## config.mk

```make
export PLATFORM = asap7
export DESIGN_NAME = spi_target_regs
export DESIGN_NICKNAME = d
export VERILOG_FILES = /design/src/rtl/spi_target_pkg.sv /design/src/rtl/spi_target_sync.sv /design/src/rtl/spi_target_regs.sv
export SDC_FILE = /design/constraint.sdc
export NUM_CORES = 2
export LEC_CHECK = 0
export BUFFER_PORTS_ARGS = -buffer_cell BUFx2_ASAP7_75t_R
export CAP_MARGIN = 10
export CORE_MARGIN = 1
export CORE_UTILIZATION = 65
export CORNER = WC
export CTS_BUF_LIST = BUFx8_ASAP7_75t_R
export CTS_CLUSTER_DIAMETER = 50
export DETAILED_ROUTE_END_ITERATION = 6
export PLACE_DENSITY = 0.88
export SYNTH_ARGS = -nofsm -noshare
export SYNTH_HDL_FRONTEND = slang
export SYNTH_HIERARCHICAL = 1
export SYNTH_MINIMUM_KEEP_SIZE = 0
export SYNTH_SLANG_ARGS = --single-unit
export TNS_END_PERCENT = 1
```

## constraint.sdc

```tcl
# times in ps, capacitances in fF
create_clock -name clk -period 767 [get_ports clk]
set_clock_uncertainty 15 [all_clocks]
set_input_delay 38.35 -clock clk [delete_from_list [all_inputs] [get_ports clk]]
set_output_delay 38.35 -clock clk [all_outputs]
set_load 1 [all_outputs]
```

## src/rtl/spi_target_pkg.sv

```systemverilog
// spi_target_pkg
//
// Shared definitions for the SPI register target: bus widths, register file
// depth, the frame FSM state encoding and a small bit-counter helper.
package spi_target_pkg;

    localparam int ADDR_W    = 7;
    localparam int DATA_W    = 8;
    localparam int REG_DEPTH = 128;
    localparam int BIT_CNT_W = 4;

    typedef enum logic [1:0] {
        ST_IDLE = 2'd0,
        ST_CMD  = 2'd1,
        ST_DATA = 2'd2,
        ST_HOLD = 2'd3
    } state_t;

    // A chip-select release is clean only when no byte is partially shifted.
    function automatic logic on_byte_boundary(input logic [BIT_CNT_W-1:0] cnt);
        return (cnt == 4'd0) || (cnt == 4'd8);
    endfunction

endpackage

```

## src/rtl/spi_target_sync.sv

```systemverilog
// spi_target_sync
//
// N-stage synchronizer for one asynchronous pin followed by a single-flop
// edge detector.
//
// Parameters:
//   SYNC_STAGES - number of synchronizer flops (>= 2)
//   RESET_VAL   - value loaded into every flop on reset
// Ports:
//   clk      in  fabric clock
//   reset_n  in  synchronous reset, active low
//   pin      in  asynchronous input
//   level    out synchronized level
//   rise     out 1-cycle strobe on a synchronized 0->1 transition
//   fall     out 1-cycle strobe on a synchronized 1->0 transition
module spi_target_sync #(
    parameter int   SYNC_STAGES = 2,
    parameter logic RESET_VAL   = 1'b0
) (
    input  logic clk,
    input  logic reset_n,
    input  logic pin,
    output logic level,
    output logic rise,
    output logic fall
);

    logic [SYNC_STAGES-1:0] stages;
    logic                   prev;

    always_ff @(posedge clk) begin
        if (!reset_n) begin
            stages <= {SYNC_STAGES{RESET_VAL}};
            prev   <= RESET_VAL;
        end else begin
            stages <= {stages[SYNC_STAGES-2:0], pin};
            prev   <= stages[SYNC_STAGES-1];
        end
    end

    assign level = stages[SYNC_STAGES-1];
    assign rise  = level & ~prev;
    assign fall  = ~level & prev;

endmodule

```

## src/rtl/spi_target_regs.sv

```systemverilog
// spi_target_regs
//
// SPI target (mode 3, MSB first) answering the register protocol: one command
// byte {rw, addr[6:0]} (rw = 1 reads) followed by data bytes. Backs a 128 x 8
// register file shared with a local fabric port; SPI writes win collisions.
//
// Build option: define SPI_TARGET_AUTOINC_EN to auto-increment the address
// after every data byte (burst access). Without it the frame holds after the
// first data byte.
//
// Parameters:
//   SYNC_STAGES   - synchronizer depth on sclk, cs_n and mosi (>= 2)
// Ports:
//   clk           in  fabric clock
//   reset_n       in  synchronous reset, active low
//   sclk          in  SPI clock (async, idles high)
//   cs_n          in  chip select, active low (async)
//   mosi          in  controller-to-target data
//   miso          out target-to-controller data (1 when not driving)
//   miso_oe       out high while miso carries read data
//   loc_we        in  local write enable
//   loc_addr      in  local write address
//   loc_wdata     in  local write data
//   loc_raddr     in  local read address
//   loc_rdata     out local read data, 1-cycle latency
//   spi_wr_valid  out pulse per committed SPI write
//   spi_wr_addr   out address of the committed SPI write
//   spi_wr_data   out data of the committed SPI write
//   busy          out FSM not idle
//   frame_err     out pulse when cs_n rises mid-byte
//
// state   | meaning
// --------+-----------------------------------------------------------
// IDLE    | waiting for chip select to fall
// CMD     | shifting in the command byte
// DATA    | read: shifting register bytes out; write: shifting bytes in
// HOLD    | single-byte access finished, sclk ignored until cs_n rises
module spi_target_regs
    import spi_target_pkg::*;
#(
    parameter int SYNC_STAGES = 2
) (
    input  logic              clk,
    input  logic              reset_n,
    input  logic              sclk,
    input  logic              cs_n,
    input  logic              mosi,
    output logic              miso,
    output logic              miso_oe,
    input  logic              loc_we,
    input  logic [ADDR_W-1:0] loc_addr,
    input  logic [DATA_W-1:0] loc_wdata,
    input  logic [ADDR_W-1:0] loc_raddr,
    output logic [DATA_W-1:0] loc_rdata,
    output logic              spi_wr_valid,
    output logic [ADDR_W-1:0] spi_wr_addr,
    output logic [DATA_W-1:0] spi_wr_data,
    output logic              busy,
    output logic              frame_err
);

    logic sclk_rise, sclk_fall, sclk_level_unused;
    logic cs_rise, cs_fall, cs_level_unused;
    logic mosi_s, mosi_rise_unused, mosi_fall_unused;

    spi_target_sync #(.SYNC_STAGES(SYNC_STAGES), .RESET_VAL(1'b1)) u_sync_sclk (
        .clk     (clk),
        .reset_n (reset_n),
        .pin     (sclk),
        .level   (sclk_level_unused),
        .rise    (sclk_rise),
        .fall    (sclk_fall)
    );

    // Reset treats chip select as already asserted so a frame in progress at
    // reset release cannot produce a cs_fall; the target waits for cs_n high.
    spi_target_sync #(.SYNC_STAGES(SYNC_STAGES), .RESET_VAL(1'b0)) u_sync_cs (
        .clk     (clk),
        .reset_n (reset_n),
        .pin     (cs_n),
        .level   (cs_level_unused),
        .rise    (cs_rise),
        .fall    (cs_fall)
    );

    spi_target_sync #(.SYNC_STAGES(SYNC_STAGES), .RESET_VAL(1'b0)) u_sync_mosi (
        .clk     (clk),
        .reset_n (reset_n),
        .pin     (mosi),
        .level   (mosi_s),
        .rise    (mosi_rise_unused),
        .fall    (mosi_fall_unused)
    );

    state_t                 state_q, state_d;
    logic [BIT_CNT_W-1:0]   bit_cnt;
    logic [DATA_W-1:0]      rx_sr;
    logic [DATA_W-1:0]      tx_sr;
    logic                   rw;
    logic [ADDR_W-1:0]      addr;
    logic                   first_fall;
    logic                   load_pending;
    logic [DATA_W-1:0]      mem [REG_DEPTH];

    logic                   frame_start;
    logic                   shift_en;
    logic                   byte_done;
    logic                   err_d;
    logic                   spi_commit;
    logic [DATA_W-1:0]      rx_byte;
    logic                   tx_active;

    assign rx_byte    = {rx_sr[DATA_W-2:0], mosi_s};
    assign spi_commit = byte_done && (state_q == ST_DATA) && !rw;
    assign tx_active  = (state_q == ST_DATA) && rw;

    always_comb begin
        state_d     = state_q;
        frame_start = 1'b0;
        shift_en    = 1'b0;
        byte_done   = 1'b0;
        err_d       = 1'b0;
        if (cs_rise) begin
            state_d = ST_IDLE;
            err_d   = !on_byte_boundary(bit_cnt);
        end else begin
            case (state_q)
                ST_IDLE: begin
                    if (cs_fall) begin
                        state_d     = ST_CMD;
                        frame_start = 1'b1;
                    end
                end
                ST_CMD: begin
                    if (sclk_rise) begin
                        shift_en = 1'b1;
                        if (bit_cnt == 4'd7) begin
                            byte_done = 1'b1;
                            state_d   = ST_DATA;
                        end
                    end
                end
                ST_DATA: begin
                    if (sclk_rise) begin
                        shift_en = 1'b1;
                        if (bit_cnt == 4'd7) begin
                            byte_done = 1'b1;
`ifdef SPI_TARGET_AUTOINC_EN
                            state_d   = ST_DATA;
`else
                            state_d   = ST_HOLD;
`endif
                        end
                    end
                end
                ST_HOLD: begin
                    state_d = ST_HOLD;
                end
                default: state_d = ST_IDLE;
            endcase
        end
    end

    always_ff @(posedge clk) begin
        if (!reset_n) begin
            state_q      <= ST_IDLE;
            bit_cnt      <= '0;
            rx_sr        <= '0;
            tx_sr        <= '0;
            rw           <= 1'b0;
            addr         <= '0;
            first_fall   <= 1'b0;
            load_pending <= 1'b0;
            miso         <= 1'b1;
            spi_wr_valid <= 1'b0;
            spi_wr_addr  <= '0;
            spi_wr_data  <= '0;
            frame_err    <= 1'b0;
        end else begin
            state_q      <= state_d;
            frame_err    <= err_d;
            spi_wr_valid <= 1'b0;
            load_pending <= 1'b0;

            if (frame_start || cs_rise) begin
                bit_cnt <= '0;
            end else if (shift_en) begin
                rx_sr   <= rx_byte;
                bit_cnt <= byte_done ? '0 : bit_cnt + 4'd1;
            end

            if (byte_done && (state_q == ST_CMD)) begin
                rw           <= rx_byte[DATA_W-1];
                addr         <= rx_byte[ADDR_W-1:0];
                load_pending <= rx_byte[DATA_W-1];
            end

            if (byte_done && (state_q == ST_DATA)) begin
                if (!rw) begin
                    spi_wr_valid <= 1'b1;
                    spi_wr_addr  <= addr;
                    spi_wr_data  <= rx_byte;
                end
`ifdef SPI_TARGET_AUTOINC_EN
                addr         <= addr + 7'd1;
                load_pending <= rw;
`endif
            end

            // The byte is captured here, so later local writes to the same
            // register do not disturb a byte already being shifted out.
            if (load_pending) begin
                tx_sr      <= mem[addr];
                first_fall <= 1'b1;
            end else if (tx_active && sclk_fall) begin
                if (first_fall) begin
                    miso       <= tx_sr[DATA_W-1];
                    first_fall <= 1'b0;
                end else begin
                    miso  <= tx_sr[DATA_W-2];
                    tx_sr <= {tx_sr[DATA_W-2:0], 1'b0};
                end
            end

            if (state_q != ST_DATA) begin
                miso <= 1'b1;
            end
        end
    end

    // Local write is issued first; the SPI commit assigned afterwards takes
    // precedence when both target the same address in one cycle.
    always_ff @(posedge clk) begin
        if (!reset_n) begin
            for (int i = 0; i < REG_DEPTH; i++) begin
                mem[i] <= '0;
            end
            loc_rdata <= '0;
        end else begin
            if (loc_we) begin
                mem[loc_addr] <= loc_wdata;
            end
            if (spi_commit) begin
                mem[addr] <= rx_byte;
            end
            loc_rdata <= mem[loc_raddr];
        end
    end

    assign miso_oe = tx_active;
    assign busy    = (state_q != ST_IDLE);

endmodule

```

# [After elaboration in Yosys (flattened, before gate mapping)]
# Memory sizes are Yosys's and may differ from the RTL's. A register that Yosys moved wholly into a read port is not among the register bits.
# Cells that the tools add are included.
# W data, S select, Z words.
[word_totals] reg_bits=57 latchBits=0 ramBits=1024 mem_bits_ro=0 in_bits=28 output_inout_bits=28 elab_cells=111 memories=1
[op_classes] add_sub_neg=1 mul=0 div=0 order_cmp=0 eq_ne=12 shifts=0 mux=39 n_bitwise=12 n_reduce_logical=28
[mem_list] memory="mem" words=128 width=8 read_ports=2 rd_ports_with_merged_regs=2 wr=128 line_no="spi_target_regs.sv:103" text="logic [DATA_W-1:0] mem [REG_DEPTH];"
[ops] cell="$mux W8" count=5
[ops] cell="$mux W7" count=4
[ops] cell="$mux W1" count=23
[ops] cell="$reduce_or A8 Y1" count=2
[ops] cell="$reduce_and A2 Y1" count=7
[ops] cell="$mux W2" count=5
[ops] cell="$ne A2 B2 Y1 const B" count=5
[ops] cell="$not A1 Y1" count=8
[ops] cell="$pmux W2 S4" count=1
[ops] cell="$reduce_or A2 Y1" count=4
[ops] cell="$logic_and A1 B1 Y1" count=5
[ops] cell="$reduce_and A5 Y1" count=1
[ops] cell="$add A4 B1 Y4 const B" count=1
[ops] cell="$and A1 B1 Y1" count=4
[ops] cell="$eq A2 B2 Y1 const B" count=2
[ops] cell="$eq A4 B3 Y1 const B" count=1
[ops] cell="$eq A4 B4 Y1 const B" count=1
[ops] cell="$logic_not A4 Y1" count=1
[ops] cell="$mux W4" count=1
[ops] cell="$ne A2 B1 Y1 const B" count=2
[ops] cell="$reduce_bool A2 Y1" count=2
[ops] cell="$logic_not A1 Y1" count=3
[ops] cell="$eq A2 B1 Y1 const B" count=1
[ops] cell="$logic_not A2 Y1" count=1
[ops] cell="$logic_or A1 B1 Y1" count=2

# [Logic depth before layout (Yosys ltp)]
[logic_depth] depth_word=12 ltp_mapped=14

# [Modules after synthesis]
# The synthesis kept the hierarchy.
[modules_own_cells] mod="spi_target_regs" instances=1 cells_per_inst=10575 area_each_um2=1148.875 seq_area_each_um2=317.261
[modules_own_cells] mod="spi_target_sync (u_sync_cs ...)" instances=2 cells_per_inst=10 area_each_um2=1.560 seq_area_each_um2=0.875
[modules_own_cells] mod="spi_target_sync (u_sync_sclk)" instances=1 cells_per_inst=10 area_each_um2=1.575 seq_area_each_um2=0.875

# [Least setup slack after synthesis]
# Ideal clock, no wire load.
[synth_path] path_type="reg-to-reg" start="reg u_sync_sclk.stages[1]" end="mem mem[72][7]" setup_time_ps=28.3 arrival_time_ps=539.4 slack_ps=184.4 stages_incl_launch_ff=15 path_buffers=3 period_less_slack_ps=582.6 cell_sequence="DFFHQNx1 INVx5 AND2x4 INVx1 NOR3x2 AND3x4 NAND2x2 INVx3 BUFx6f AND4x1 BUFx3 AND2x4 BUFx3 NAND2x1 OA21x2"
[synth_lines] element="start: declaration" line_no="spi_target_sync.sv:28" text="logic [SYNC_STAGES-1:0] stages;"
[synth_lines] element="start signal: assignment" line_no="spi_target_sync.sv:33" text="stages <= {SYNC_STAGES{RESET_VAL}};"
[synth_lines] element="start signal: assignment" line_no="spi_target_sync.sv:36" text="stages <= {stages[SYNC_STAGES-2:0], pin};"
[synth_lines] element="end: declaration" line_no="spi_target_regs.sv:103"

==> results.md <==
- Slew headroom: -6.09%
- Layout Nets: slightly above 10k
- Pwr Total: ~2.7 mW
- Synth Instances: approximately 11k
- Max clock buf depth: 3
- Post-Route WL: between 30 and 40 mm
- Crit path capture type: register
- Vias: just over 100k
- Die area: 1950 µm²
- Logic pwr share: between 8 and 9%
- Core ar.: ~1800 µm²
- RSZ-0062 raised after global routing: no
- Fmax: 1360 MHz
- Vias in the first global route: 86.5k
- Most common cell after layout, fill and taps aside: NAND2x1
- Final hold violation count: 0
- Gr usage total: between 20% and 30%
- Final ANT Viol Nets: 0
- Worst vdd ir: ~0.0017 V
- Run status: finished, violations left
- Worst Hold Class: in2reg
- Max Cap Viol: 0
- I/O Buffers: between 50 and 60
- Most frequent cells in the layout: NAND2x1, AO21x1, AND3x1, INVx1, OA21x2
- Final Worst Setup Slack: about 33 ps
- Fin. max-slew vios: 71
- Seq pwr share: 49.4%
- Pint: 2.05 mW
- Critical path peak fanout: 80
- Detailed Place HPWL: roughly 24 mm
- Area growth syn-to-layout: 0.0504%
- Root Buffer: BUFx8
- Final cell count without fillers: between 10k and 15k
- Post-CTS Setup Repair Bufs: 0
- 1st-iter DRT viols: 3,913
- Global-route wire length before repair: about 53 mm
- Pre-antenna DRT Iters: 7
- Largest net degree at the start of global routing: between 100 and 150
- Switch share: approximately 24%
- Fraction of layout cells with a size suffix above 1: between 20% and 30%
- Skew-Pair Late Insertion Delay: roughly 170 ps
- CP Launch Type: register
- Effective utilization at floorplan: ~65%
- Clock Pin Slew Worst Setup and Hold Paths: roughly 22 ps
- Failing checks: DRC, slew limit
- Final period util: between 90% and 100%
- # rows: 155
- Leak Pwr: ~17,000 nW
- Crit path DAT: 878 ps
- Syn_nets: about 11k
- Hold Buf Count CTS: 38
- Die Wd: approximately 44 µm
- Clk network pwr share: between 40% and 50%
- Sink Count: between 1k and 1.5k
- CTS Buf Count: roughly 140
- Io pins: 56
- Power Dens Cells: between 2000 and 2500 nW/µm²
- Fin crit period: about 730 ps
- Yosys Warn Count: 35
- Switch Pwr: roughly 0.66 mW
- Drt wl/cell: approximately 3.6 µm
- Inst Count DP: approximately 10k
- CTS tree: built
- Final Wtd Congestion: 0.681
- Mapped Area: 1150 µm²
- # diodes: 0
- Vias per inst: approximately 9.8
- Final setup vio count: 0
- Pre-CTS WS: around 80 ps
- Setup TNS: 0 ps
- Detailed-route DRC error count: 1
- FILL cells: 8,750
- Syn Area/Cell: 0.109 µm²
- Crit Path Category: reg2reg
- CP required: ~910 ps
- Post_cts resized: 0
- # H-tree levels: 4
- Chip height: 44.1 µm
- Remaining Overflow, GRT: 0
- Worst Tran Pin Value: between 300 and 400 ps
==> power by group through the flow <==
stage               logic, mW  clock network (mW)  registers (mW)
floorplan               0.187                   0            1.39
global placement        0.229                   0            1.39
detailed placement      0.230                   0            1.39
CTS                     0.233                1.13            1.35
global route            0.244                1.18            1.35
finish                  0.242                1.14            1.35
==> metrics by stage <==
stage | utilization [%] | instance area (µm²) | hold slack, ps
finish | 65.5 | 1150 | 8.19
global route | 65.5 | 1150 | 1.34
CTS | 65.5 | 1150 | 0.134
detailed placement | 63.4 | 1120 | 57.1
global placement | 63.4 | 1120 | 56.4
floorplan | - | 1150 | 15.1
==> flip-flops by register name, summed over array words and instances (netlist names), 2 cells and up, named ones only <==
signal / count
mem: 1024
loc_rdata: 8
spi_wr_data: 8
tx_sr: 8
addr: 7
rx_sr: 7
spi_wr_addr: 7
bit_cnt: 4
state_q: 2
u_sync_cs/stages: 2
u_sync_mosi/stages: 2
u_sync_sclk/stages: 2
==> critical path, cell delays in order, from the launching register on <==
cell      delay [ps]
DFFHQNx3         122
BUFx6f            63
BUFx6f            58
OA211x2          103
OA21x2            40
OR4x1             67
AO33x2            67
OA21x2            51
AO221x1           51
==> routing by layer <==
metal	GRT usage, %	vias to the layer above	routed length [µm]
M1	-	35200	-
M4	11.5	2275	8620
M3	41.9	13600	16800
M5	9.24	196	2730
M7	0.286	-	66
M2	45.7	52100	9400
M6	0.491	33	216
==> final timing paths <==
kind,to,cells after the start,start,slack (ps)
hold reg to reg,u_sync_sclk/stages[1],1,u_sync_sclk/stages[0],54
setup reg to reg,tx_sr[6],8,register,33
setup / recovery,tx_sr[6],8,register,33
hold / removal,mem[118][1],3,loc_wdata[1],8
==> cell type report <==
type / count / area (µm²) / share of cell area [%]
multi-input combinational: 7414 / 709 / 61.5
sequential: 1096 / 320 / 27.7
inverter: 1109 / 49.2 / 4.26
clock buffer: 178 / 31.1 / 2.70
timing repair buffer: 310 / 29.2 / 2.53
tap: 388 / 11.3 / 0.981
clock inverter: 67 / 3.70 / 0.321
(Power assumes the default switching activity.)
